### src/rtl/oup_ulpi_phy_sm.sv
// PHY-side ULPI synchronous-mode state machine: answers link TX CMDs, owns dir/nxt,
// serves a small register file and bridges line-side transmit/receive traffic.
module oup_ulpi_phy_sm #(
   parameter int         REG_COUNT  = 16,
   parameter logic [7:0] REG0_RESET = 8'h24
) (
   input  logic       clk_i,
   input  logic       rst_i,
   input  logic [7:0] ulpi_data_i,
   output logic [7:0] ulpi_data_o,
   output logic       ulpi_dir_o,
   input  logic       ulpi_stp_i,
   output logic       ulpi_nxt_o,
   output logic [7:0] tx_data_o,
   output logic       tx_valid_o,
   output logic [3:0] tx_pid_o,
   input  logic       tx_ready_i,
   output logic       tx_done_o,
   input  logic       rx_active_i,
   input  logic [7:0] rx_data_i,
   input  logic       rx_valid_i,
   input  logic [1:0] linestate_i,
   output logic       reg_wr_o,
   output logic [5:0] reg_addr_o,
   output logic [7:0] reg_wdata_o
);
   localparam logic [3:0] S_IDLE    = 4'd0;
   localparam logic [3:0] S_WR_CMD  = 4'd1;
   localparam logic [3:0] S_WR_DATA = 4'd2;
   localparam logic [3:0] S_WR_STP  = 4'd3;
   localparam logic [3:0] S_RD_CMD  = 4'd4;
   localparam logic [3:0] S_RD_TA   = 4'd5;
   localparam logic [3:0] S_RD_DATA = 4'd6;
   localparam logic [3:0] S_TX_CMD  = 4'd7;
   localparam logic [3:0] S_TX_DATA = 4'd8;
   localparam logic [3:0] S_RX      = 4'd9;
   localparam logic [3:0] S_RX_LAST = 4'd10;
   localparam logic [3:0] S_LS_TA   = 4'd11;
   localparam logic [3:0] S_TA_OUT  = 4'd12;

   logic [3:0] r_state;
   logic [5:0] r_addr;
   logic [7:0] r_wbyte;
   logic       r_rx_prev, r_rx_pend, r_ls_pend;
   logic [1:0] r_ls_prev;
   logic [7:0] r_data_o, r_tx_data, r_reg_wdata;
   logic       r_dir, r_nxt, r_tx_valid, r_tx_done, r_reg_wr;
   logic [3:0] r_tx_pid;
   logic [5:0] r_reg_addr;
   logic [7:0] r_regs [REG_COUNT];

   logic       w_rx_rise, w_ls_chg, w_rx_start;
   logic [1:0] w_cmd_op;
   logic [7:0] w_rxcmd, w_rd_data;

   assign w_rx_rise  = rx_active_i & ~r_rx_prev;
   assign w_ls_chg   = (linestate_i != r_ls_prev);
   assign w_rx_start = rx_active_i & (w_rx_rise | r_rx_pend);
   assign w_cmd_op   = ulpi_data_i[7:6];
   assign w_rxcmd    = {3'b000, rx_active_i, 2'b00, linestate_i};

   // NOTE: every always_comb output gets a default first so no latch is inferred.
   always_comb begin
      w_rd_data = 8'h00;
      for (int i = 0; i < REG_COUNT; i++)
         if (r_addr == 6'(i)) w_rd_data = r_regs[i];
   end

   // NOTE: sequential state uses non-blocking assignments only; the register file
   // is reset along with the FSM because software expects the reset values back.
   always_ff @(posedge clk_i or posedge rst_i) begin
      if (rst_i) begin
         r_state     <= S_IDLE;
         r_addr      <= '0;
         r_wbyte     <= '0;
         r_rx_prev   <= 1'b0;
         r_rx_pend   <= 1'b0;
         r_ls_prev   <= '0;
         r_ls_pend   <= 1'b0;
         r_data_o    <= '0;
         r_dir       <= 1'b0;
         r_nxt       <= 1'b0;
         r_tx_data   <= '0;
         r_tx_valid  <= 1'b0;
         r_tx_pid    <= '0;
         r_tx_done   <= 1'b0;
         r_reg_wr    <= 1'b0;
         r_reg_addr  <= '0;
         r_reg_wdata <= '0;
         for (int i = 0; i < REG_COUNT; i++)
            r_regs[i] <= (i == 0) ? REG0_RESET : 8'h00;
      end else begin
         r_rx_prev  <= rx_active_i;
         r_ls_prev  <= linestate_i;
         r_tx_valid <= 1'b0;
         r_tx_done  <= 1'b0;
         r_reg_wr   <= 1'b0;
         // Events arriving mid-operation are remembered and serviced from IDLE.
         if (w_rx_rise && r_state != S_IDLE) r_rx_pend <= 1'b1;
         if (w_ls_chg && r_state != S_IDLE) r_ls_pend <= 1'b1;
         case (r_state)
            S_IDLE: begin
               r_rx_pend <= 1'b0;
               if (w_rx_start) begin
                  r_dir    <= 1'b1;
                  r_nxt    <= 1'b1;
                  r_data_o <= 8'h00;
                  r_state  <= S_RX;
               end else if (r_ls_pend || (w_ls_chg && w_cmd_op == 2'b00 && !rx_active_i)) begin
                  r_ls_pend <= 1'b0;
                  r_dir     <= 1'b1;
                  r_nxt     <= 1'b0;
                  r_data_o  <= 8'h00;
                  r_state   <= S_LS_TA;
               end else begin
                  if (w_ls_chg) r_ls_pend <= 1'b1;
                  r_addr <= ulpi_data_i[5:0];
                  case (w_cmd_op)
                     2'b01: begin
                        r_tx_pid <= ulpi_data_i[3:0];
                        r_nxt    <= tx_ready_i;
                        r_state  <= S_TX_CMD;
                     end
                     2'b10: begin
                        r_nxt   <= 1'b1;
                        r_state <= S_WR_CMD;
                     end
                     2'b11: begin
                        r_nxt   <= 1'b1;
                        r_state <= S_RD_CMD;
                     end
                     default: ;
                  endcase
               end
            end
            S_WR_CMD: begin
               if (ulpi_stp_i) begin
                  r_nxt   <= 1'b0;
                  r_state <= S_IDLE;
               end else begin
                  r_state <= S_WR_DATA;
               end
            end
            S_WR_DATA: begin
               r_nxt <= 1'b0;
               if (ulpi_stp_i) begin
                  r_state <= S_IDLE;
               end else begin
                  r_wbyte <= ulpi_data_i;
                  r_state <= S_WR_STP;
               end
            end
            S_WR_STP: begin
               if (ulpi_stp_i) begin
                  r_reg_wr    <= 1'b1;
                  r_reg_addr  <= r_addr;
                  r_reg_wdata <= r_wbyte;
                  for (int i = 0; i < REG_COUNT; i++)
                     if (r_addr == 6'(i)) r_regs[i] <= r_wbyte;
                  r_state <= S_IDLE;
               end
            end
            S_RD_CMD: begin
               r_nxt    <= 1'b0;
               r_dir    <= 1'b1;
               r_data_o <= 8'h00;
               r_state  <= S_RD_TA;
            end
            S_RD_TA: begin
               r_data_o <= w_rd_data;
               r_state  <= S_RD_DATA;
            end
            S_RD_DATA: begin
               r_dir    <= 1'b0;
               r_data_o <= 8'h00;
               r_state  <= S_TA_OUT;
            end
            S_TX_CMD: begin
               // Receive may still pre-empt a TX CMD that has not been acknowledged.
               if (!r_nxt && w_rx_rise) begin
                  r_rx_pend <= 1'b0;
                  r_dir     <= 1'b1;
                  r_nxt     <= 1'b1;
                  r_data_o  <= 8'h00;
                  r_state   <= S_RX;
               end else begin
                  r_nxt <= tx_ready_i;
                  if (r_nxt) r_state <= S_TX_DATA;
               end
            end
            S_TX_DATA: begin
               if (ulpi_stp_i) begin
                  r_tx_done <= 1'b1;
                  r_nxt     <= 1'b0;
                  r_state   <= S_IDLE;
               end else begin
                  if (r_nxt) begin
                     r_tx_data  <= ulpi_data_i;
                     r_tx_valid <= 1'b1;
                  end
                  r_nxt <= tx_ready_i;
               end
            end
            S_RX: begin
               if (rx_active_i && rx_valid_i) begin
                  r_data_o <= rx_data_i;
                  r_nxt    <= 1'b1;
               end else begin
                  r_data_o <= w_rxcmd;
                  r_nxt    <= 1'b0;
                  if (!rx_active_i) r_state <= S_RX_LAST;
               end
            end
            S_LS_TA: begin
               r_data_o <= w_rxcmd;
               r_state  <= S_RX_LAST;
            end
            S_RX_LAST: begin
               r_dir    <= 1'b0;
               r_nxt    <= 1'b0;
               r_data_o <= 8'h00;
               r_state  <= S_TA_OUT;
            end
            S_TA_OUT: r_state <= S_IDLE;
            default:  r_state <= S_IDLE;
         endcase
      end
   end

   assign ulpi_data_o = r_data_o;
   assign ulpi_dir_o  = r_dir;
   assign ulpi_nxt_o  = r_nxt;
   assign tx_data_o   = r_tx_data;
   assign tx_valid_o  = r_tx_valid;
   assign tx_pid_o    = r_tx_pid;
   assign tx_done_o   = r_tx_done;
   assign reg_wr_o    = r_reg_wr;
   assign reg_addr_o  = r_reg_addr;
   assign reg_wdata_o = r_reg_wdata;
endmodule
### config.mk
export PLATFORM = ihp-sg13g2
export DESIGN_NAME = oup_ulpi_phy_sm
export DESIGN_NICKNAME = d
export VERILOG_FILES = /design/src/rtl/oup_ulpi_phy_sm.sv
export SDC_FILE = /design/constraint.sdc
export NUM_CORES = 1
export LEC_CHECK = 0
export BUFFER_PORTS_ARGS = -buffer_cell sg13g2_buf_2
export CORE_ASPECT_RATIO = 1.2
export CORE_MARGIN = 24
export CORE_UTILIZATION = 30
export DETAILED_ROUTE_END_ITERATION = 10
export MAX_ROUTING_LAYER = Metal4
export SLEW_MARGIN = 40
export SYNTH_ARGS = -nofsm -noshare
export SYNTH_HDL_FRONTEND = slang
export SYNTH_SLANG_ARGS = --single-unit
export TNS_END_PERCENT = 50
### constraint.sdc
create_clock -name clk_i -period 4.5 [get_ports clk_i]
set_input_delay 1.35 -clock clk_i [delete_from_list [all_inputs] [get_ports clk_i]]
set_output_delay 1.35 -clock clk_i [all_outputs]
set_load 0.1 [all_outputs]
# Word-level counts from Yosys, hierarchy flattened
# Cells that the tools add are included.
# Widths: inputs -> output; s select.
[totals]
elab_cells = 183
inputBits = 24
output_inout_bits = 39
ff_bits = 190
[classes]
bitwise_logic = 7
muxes = 58
eq_ne = 39
n_reduce_logical = 46
[op_table]
columns = ["op", "count"]
rows = [
  ["$mux 8", 20],
  ["$reduce_and 3->1", 21],
  ["$eq 6x4->1 const B", 8],
  ["$pmux 8 s6", 1],
  ["$pmux 4 s10", 1],
  ["$mux 4", 7],
  ["$eq 6x3->1 const B", 4],
  ["$mux 1", 22],
  ["$eq 4x3->1 const B", 4],
  ["$eq 4x4->1 const B", 4],
  ["$eq 6x2->1 const B", 2],
  ["$pmux 4 s3", 1],
  ["$reduce_bool 6->1", 2],
  ["$eq 4x2->1 const B", 2],
  ["$ne 2x2->1 const B", 4],
  ["$reduce_bool 4->1", 2],
  ["$eq 6x1->1 const B", 1],
  ["$logic_and 1x1->1", 6],
  ["$logic_not 6->1", 1],
  ["$ne 3x3->1 const B", 2],
  ["$ne 6x3->1 const B", 1],
  ["$pmux 1 s6", 1],
  ["$reduce_or 2->1", 3],
  ["$reduce_or 3->1", 2],
  ["19 further kinds", 28],
]

# Depth between registers and ports, before layout
# Gate-level depths: netlist (run 1).
[logic_depth]
word_depth = 18
depth_mapped = 9
depth_no_buf = 6

# Least setup slack after synthesis (run 1)
# Ideal clock, no wire load.
[synth_timing]
path_type = "input to register"
startpoint = "in rx_active_i"
endpoint = "reg r_data_o[0], in the netlist ulpi_data_o[0]"
t_arrival_ps = 2177
path_buffers = 2
slack_ps = 2197
required_time_ps = 4374
path_stages = 8
setup_time_ps = 126
cell_sequence = "buf_2 > nor2b_1 > and2_1 > o21ai_1 > a21o_1 > buf_4 > a221oi_1 > o21ai_1"
[synth_between]
elab_chain_cells = 5
elab_cells_between_ends = 14
cone_classes = "eq/ne: 2; mux: 3; bitwise: 3; reduce/logical: 6"
[synth_lines]
columns = ["element", "line", "text"]
rows = [
  ["start, declared", "19", "input logic rx_active_i,"],
  ["$and 1x1->1 / $logic_not 1->1 (equally long branches)", "--", ""],
  ["$or 1x1->1 / $logic_and 1x1->1 (equally long branches)", "58, 109", ""],
  ["$and 1x1->1 / $logic_or 1x1->1 (equally long branches)", "58, 109", ""],
  ["$mux 8 / $ne 3x3->1 (equally long branches)", "--", ""],
  ["$pmux 8 s6 / $reduce_and 3->1 (equally long branches)", "--", ""],
  ["end signal, assigned", "170", "r_data_o <= w_rd_data;"],
  ["end signal, assigned", "206", "r_data_o <= rx_data_i;"],
  ["end signal, assigned", "209", "r_data_o <= w_rxcmd;"],
  ["end, declared", "46", "logic [7:0] r_data_o, r_tx_data, r_reg_wdata;"],
]
# Several ways; a longest one is shown, not always the timed one.
# A chain may end at the register's enable or synchronous reset.

# Final worst setup path (run 1)
[layout_timing]
startpoint = "in rx_active_i"
endpoint = "reg r_nxt, in the netlist ulpi_nxt_o"
[layout_between]
elab_chain_cells = 6
elab_cells_between_ends = 15
cone_classes = "eq/ne: 1; mux: 5; bitwise: 3; reduce/logical: 6"
[layout_lines]
columns = ["element", "line", "text"]
rows = [
  ["parallel branches: the longest is 6 deep, another holds $ne 5x4->1", "--", ""],
  ["end signal, assigned", "121", "r_nxt <= tx_ready_i;"],
  ["end signal, assigned", "187", "r_nxt <= tx_ready_i;"],
  ["end signal, assigned", "201", "r_nxt <= tx_ready_i;"],
  ["end, declared", "47", "logic r_dir, r_nxt, r_tx_valid, r_tx_done, r_reg_wr;"],
]
# Parallel ways; which one is timed is not known.

==> results of run 1 <==
[synth_stat cells]
cell type  number
nor2b_2         4
nor4_1          2
nor2_2          3
mux2_1        186
buf_2          26
nor2_1         21
nor3_1         12
mux4_1          8
and3_1          4
a21o_1          5
and2_1         17
nand4_1         8
o21ai_1        39
and4_1          2
a22oi_1        29
nand3b_1        8
nor2b_1        20
nand2_2         1
nor4_2          1
nand3_1        28
or4_1           1
inv_1          14
or2_1           4
nand2_1        35
buf_4          12
a21oi_1        16
buf_8           7
buf_16          1
a221oi_1       11
dfrbpq_1      190
xor2_1          2
buf_1          35
nand2b_1       13
a21oi_2         1
or3_1           1
[tightest hold or removal path: stages (launching register included)]
cell and delay, ns:
dfrbpq_1 0.17, nand2_1 0.04, o21ai_1 0.04
[power groups by stage]
| stage | Combinational (W) | Sequential, W | Clock, W |
|---|---|---|---|
| 2_1_floorplan | 0.000997 | 0.00330 | 0 |
| 3_3_place_gp | 0.00170 | 0.00299 | 0 |
| 3_5_place_dp | 0.00170 | 0.00300 | 0 |
| 4_1_cts | 0.00171 | 0.00298 | 0.00159 |
| 5_1_grt | 0.00183 | 0.00301 | 0.00166 |
| 6_report | 0.00171 | 0.00297 | 0.00158 |
[stage by stage]
stage / hold WS, ns / cell area (um2) / power [W] / setup WS [ns]
after floorplan: 0.263 / 16700 / 0.00430 / 1.30
after global placement: 0.276 / 17100 / 0.00469 / 1.80
after detailed placement: 0.277 / 17100 / 0.00470 / 1.78
after CTS: 0.285 / 18600 / 0.00627 / 2.16
after global routing: 0.312 / 18600 / 0.00650 / 2.07
final: 0.285 / 18600 / 0.00626 / 2.15
[routing by layer]
metal | part of all wire | track usage | up-vias
Metal4 | 0.023 | 0 | 0
Metal1 | - | - | 3133
Metal2 | 0.49 | 0.125 | 2980
Metal3 | 0.49 | 0.0972 | 127
Metal5 | 0 | - | -
[registers in the layout, summed over array words and instances, names as in the netlist]
register,flops
ulpi_data_o,8
r_state,4
r_rx_prev,1
tx_done_o,1
r_addr,6
ulpi_dir_o,1
ulpi_nxt_o,1
reg_addr_o,6
tx_valid_o,1
reg_wdata_o,8
tx_pid_o,4
r_ls_prev,2
r_regs,128
reg_wr_o,1
r_ls_pend,1
r_wbyte,8
tx_data_o,8
r_rx_pend,1
[final cells by class]
type / count / area [um2] / share of cell area
sequential: 190 / 9310 / 0.501
multi-input combinational: 482 / 6450 / 0.347
clock buffer: 49 / 1500 / 0.0810
timing repair buffer: 153 / 1220 / 0.0659
inverter: 14 / 78.0 / 0.00420
clock inverter: 2 / 10.9 / 0.000586
[cells by family (layout without fill, tap and decap cells)]
group           after synthesis  after routing
compound gates              101            101
xor+xnor                      2              2
buf+inv                      95            218
flops                       190            190
mux                         194            194
simple gates                185            185
[final timing paths]
check                                         from                       to  slack (ns)  depth (start not counted)
max reg2reg                  r_addr[0]$_DFFE_PP0P_   r_regs[54]$_DFFE_PP0P_        2.47                          6
min in group asynchronous                    rst_i   r_wbyte[6]$_DFFE_PP0P_        1.26                          2
max                                    rx_active_i   ulpi_nxt_o$_DFFE_PP0P_        2.15                          7
min reg2reg                r_regs[125]$_DFFE_PP1P_  r_regs[125]$_DFFE_PP1P_        0.28                          2
min                        r_regs[125]$_DFFE_PP1P_  r_regs[125]$_DFFE_PP1P_        0.28                          2
max in group asynchronous                    rst_i   r_regs[81]$_DFFE_PP0P_        2.22                          6
==> key figures, run 1 <==
Layout
  • Commonest cells after routing, fill and taps aside: dfrbpq_1, mux2_1, buf_1
  • Fraction of layout cells with a size suffix above 1: 0.138
  • Commonest non-fill, non-tap cell in the layout: dfrbpq_1
  • Ant diodes: 0
  • Layout area overhead: 11.2%
  • Final nets: 914
  • Final core occ: 0.341
  • Fill cells: 3353
  • Non-filler cells, final: 890

Route
  • Wire per inst: 37.3 um
  • Vias/cell: 7.01
  • Via Count: 6240
  • Drt total wl: 33200 um
  • Initial DRC count: 337
  • Number of detailed-routing iterations run before antenna repair: 4
  • Metal2 wire length: 16300 um
  • WL Metal4: 773 um
  • DRC: 0
  • Metal3 WL: 16200 um
  • DRT antenna net count: 0

Pwr
  • Comb pwr share: 0.273
  • Total net switching power: 0.00182 W
  • Net Sw Frac: 0.290
  • Clock share of power: 0.252
  • Leak pwr: 2370 nW
  • Power per cell area: 337 nW/um2
  • Peak supply drop: 6.78 mV
  • Internal: 0.00444 W
  • Fraction of power consumed by sequential logic: 0.475

STA
  • Final setup viols: 0
  • Slew @ Worst Pin: 0.753 ns
  • Slew Limit Fails: 0
  • Final TNS setup: 0 ns
  • Clock skew: 0.00865 ns
  • Unrepaired setup endpoints after global routing: false
  • Period Utilization, post-route: 0.523
  • Max-fanout violation count: 1
  • Tmin final: 2.35 ns
  • Final hold violation count: 0
  • Max_slew headroom: 0.700
  • F_max: 425 MHz

Clocking
  • Clk root buf: buf_8
  • Clock Latency Late Sink: 0.38 ns
  • Cts hold-fix bufs: 0
  • Post-CTS resize count: 0
  • CTS tree: built
  • Num CTS Buffers: 49
  • Clk buf depth: 3
  • CTS H-tree lvls: 5
  • CTS sink count: 190
  • Setup bufs post-CTS: 0
  • Clock transition at path regs: 0.03 ns

Setup path
  • CP max FO: 8
  • CP Buf/Inv Count: 2
  • CP arrival: 2.60 ns
  • WS Path Type: input pin to flop
  • Worst setup EP type: flop
  • Crit-path max cell delay: 0.45 ns
  • CP max-delay cell: nor2_1
  • Critical Path RT: 4.75 ns
  • Crit-path cells: buf_2 -> buf_1 -> nand3b_1 -> nor2_1 -> a21oi_1 -> o21ai_1 -> mux2_1
  • CP delay by family, top: simple AND/OR/NAND/NOR gates
  • CP startpoint kind: input pin

GRT
  • Initial antenna violation count: 0
  • Largest net degree at the start of global routing: 17
  • Number of global-route vias before repair: 6926
  • Tot GR Track Use: 0.0761
  • First-pass GRT wire length: 50600 um
  • Total grt overflow: 0

Synth
  • Xor/xnor share of the synthesized area: 0.00174
  • Seq/Total Area, Yosys: 0.557
  • Average cell area after synthesis: 21.8 um2
  • Post-synthesis mux area share: 0.220
  • Syn nets: 791
  • Area leader, netlist: dfrbpq_1
  • Top cells by area, synth: dfrbpq_1, mux2_1, o21ai_1
  • Cell Area, Synth: 16700 um2
  • Synth warnings: 1
  • Syn Inst Count: 767
  • Post-synth top area share: 0.557
  • Post-synthesis simple-gate area fraction: 0.101
  • Synth unique cells: 35
  • Seq cells post-synth: 190
  • Compound-cell area share of the yosys netlist: 0.0629
  • Combinational family with the most area after synthesis: multiplexers

Placed design
  • Global placement routability congestion: 0.618
  • DP Wirelength: 25300 um
  • Number of port buffers: 62
  • Placed cell count: 839

Floorplan
  • DIE AREA: 80800 um2
  • Tap Cells: 0
  • Core Box Area: 54500 um2
  • Row Count: 67
  • Die Span X: 263 um
  • Initial Utilization: 0.307
  • Io pins: 63
  • Die Ht: 307 um

Worst hold path
  • Type of the most critical hold path: flop to flop

Outcome
  • Violated checks: fanout limit
  • Outcome: finished with violations

Flow run
  • Maxcap violations: 0
Power figures use the tool's default switching activity.
==> inputs of run 2 (changes only) <==
==> constraint.sdc (replaced) <==
create_clock -name clk_i -period 2.21 [get_ports clk_i]
set_input_delay 0.663 -clock clk_i [delete_from_list [all_inputs] [get_ports clk_i]]
set_output_delay 0.663 -clock clk_i [all_outputs]
set_load 0.1 [all_outputs]
==> run 2 against run 1 <==
Compared with the run above:
- the flow still finishes with violations (fanout limit)
- first-iteration DRC count increased by 19%
- combinational power rose by 100%
- largest power group unchanged
- worst setup slack worse by 1.7 ns
- sequential power grew 100%
- final cell count up 2.8%
- clock-buffer cell count unchanged
==> key figures, run 2 (synthesis results as in run 1) <==
Outcome
  • Outcome: finished with violations
  • Violated checks: fanout limit

Placed design
  • Number of port buffers: 62
  • Global placement routability congestion: 0.615
  • DP Wirelength: 25700 um

STA
  • Slew @ Worst Pin: 0.379 ns
  • Tmin final: 1.77 ns
  • Final setup viols: 0
  • Clock skew: 0.0121 ns
  • Max-fanout violation count: 1
  • Final TNS setup: 0 ns
  • Final hold violation count: 0
  • Period Utilization, post-route: 0.802
  • Unrepaired setup endpoints after global routing: false
  • Max_slew headroom: 0.849
  • Slew Limit Fails: 0
  • F_max: 564 MHz

GRT
  • First-pass GRT wire length: 50900 um
  • Total grt overflow: 0
  • Largest net degree at the start of global routing: 17
  • Number of global-route vias before repair: 6842
  • Initial antenna violation count: 0
  • Tot GR Track Use: 0.0767

Layout
  • Fraction of layout cells with a size suffix above 1: 0.145
  • Largest Register: r_regs
  • Commonest non-fill, non-tap cell in the layout: dfrbpq_1
  • Final nets: 939
  • Fill cells: 3359
  • Commonest cells after routing, fill and taps aside: dfrbpq_1, mux2_1, buf_1
  • Layout area overhead: 12.5%
  • Ant diodes: 0
  • Largest register FFs: 128

Route
  • DRT antenna net count: 0
  • Number of detailed-routing iterations run before antenna repair: 5
  • Via Count: 6414
  • Drt total wl: 33400 um
  • Vias/cell: 7.01
  • Initial DRC count: 401
  • DRC: 0
  • Wire per inst: 36.5 um

Pwr
  • Leak pwr: 2360 nW
  • Power per cell area: 677 nW/um2
  • Fraction of power consumed by sequential logic: 0.474
  • Final Total Pwr: 0.0127 W
  • Peak supply drop: 13.3 mV
  • Comb pwr share: 0.275
  • Total net switching power: 0.00368 W
  • Clock share of power: 0.251
  • Net Sw Frac: 0.289
  • Internal: 0.00906 W

Setup path
  • Crit-path max cell delay: 0.27 ns
  • CP max-delay cell: dfrbpq_1
  • Most Frequent Cell on Critical Path: buf_1
  • CP Buf/Inv Count: 3
  • Crit-path cells: buf_1 -> buf_1 -> nor2b_1 -> and3_1 -> nand2_1 -> buf_2 -> mux2_1
  • FF-to-FF setup slack: 0.44 ns
  • WS Path Type: flop to flop
  • RR Startpoint: r_addr[3]$_DFFE_PP0P_
  • Worst setup EP type: flop
  • CP max FO: 7
  • CP arrival: 2.02 ns
  • CP delay by family, top: simple AND/OR/NAND/NOR gates
  • CP startpoint kind: flop
  • CP startpoint: r_addr[3]$_DFFE_PP0P_
  • Critical Path RT: 2.46 ns

Clocking
  • Num CTS Buffers: 49
  • CTS tree: built
  • Clk root buf: buf_8
  • Setup bufs post-CTS: 0
  • CTS sink count: 190
  • Clock transition at path regs: 0.03 ns
  • Clk buf depth: 3
  • CTS H-tree lvls: 5
  • Cts hold-fix bufs: 0
  • Clock Latency Late Sink: 0.38 ns
  • Post-CTS resize count: 0

Floorplan
  • Die Ht: 307 um
  • Io pins: 63
  • Initial Utilization: 0.307
  • Tap Cells: 0
  • DIE AREA: 80800 um2
  • Core Box Area: 54500 um2
  • Row Count: 67
  • Die Span X: 263 um

Worst hold path
  • Worst hold start: tx_data_o[7]$_DFFE_PP0P_
  • Type of the most critical hold path: flop to flop

Flow run
  • Maxcap violations: 0
## run 2: cell types whose count changed in the layout (fill, tap and decap cells not counted)
cell	delta
buf_1	+15
buf_2	+8
buf_4	+1
buf_8	+1
inv_2	-1
inv_4	+1
## run 2: worst reg2reg max path: cells and delay by family (launching register included)
kind	cells	stage delay, ns
AND/OR/NAND/NOR	3	0.69
buffers and inverters	3	0.55
flip-flops	1	0.27
multiplexers	1	0.15
## run 2: final timing paths
kind                                                  to  cells after the start
worst max-delay path              r_regs[55]$_DFFE_PP0P_                      7
worst min-delay path            tx_data_o[7]$_DFFE_PP0P_                      2
worst max register to register    r_regs[55]$_DFFE_PP0P_                      7
worst min register to register  tx_data_o[7]$_DFFE_PP0P_                      2
max in group asynchronous         r_regs[20]$_DFFE_PP0P_                      5
min in group asynchronous         r_regs[62]$_DFFE_PP0P_                      2
## run 2: metrics by stage
stage	worst slack (ns)	cells	instance area, um2	utilization	hold WS (ns)
6_report	0.438	915	18800	0.345	0.296
3_3_place_gp	0.268	864	17300	0.317	0.279
3_5_place_dp	0.238	864	17300	0.317	0.288
4_1_cts	0.436	915	18800	0.345	0.296
5_1_grt	0.317	915	18800	0.345	0.317
2_1_floorplan	0.506	767	16700	-	0.263
## run 2: per-layer routing
| metal | track usage | routed length, um |
|---|---|---|
| Metal5 | - | 0 |
| Metal2 | 0.131 | 16400 |
| Metal4 | 0.00107 | 1130 |
| Metal3 | 0.0937 | 15900 |
## run 2: power groups by stage
stage | Sequential [W] | Combinational, W | Clock, W
4_1_cts | 0.00604 | 0.00352 | 0.00322
3_3_place_gp | 0.00607 | 0.00349 | 0
2_1_floorplan | 0.00671 | 0.00203 | 0
6_report | 0.00604 | 0.00350 | 0.00320
3_5_place_dp | 0.00608 | 0.00351 | 0
5_1_grt | 0.00611 | 0.00378 | 0.00336
## run 2: area by class of cell
class                   count  area [um2]  area share
clock buffers              49        1500      0.0800
clock inverters             2        10.9    0.000579
inverters                  14        81.6     0.00434
multi-input cells         482        6450       0.343
flip-flops and latches    190        9310       0.495
repair buffers            178        1440      0.0768
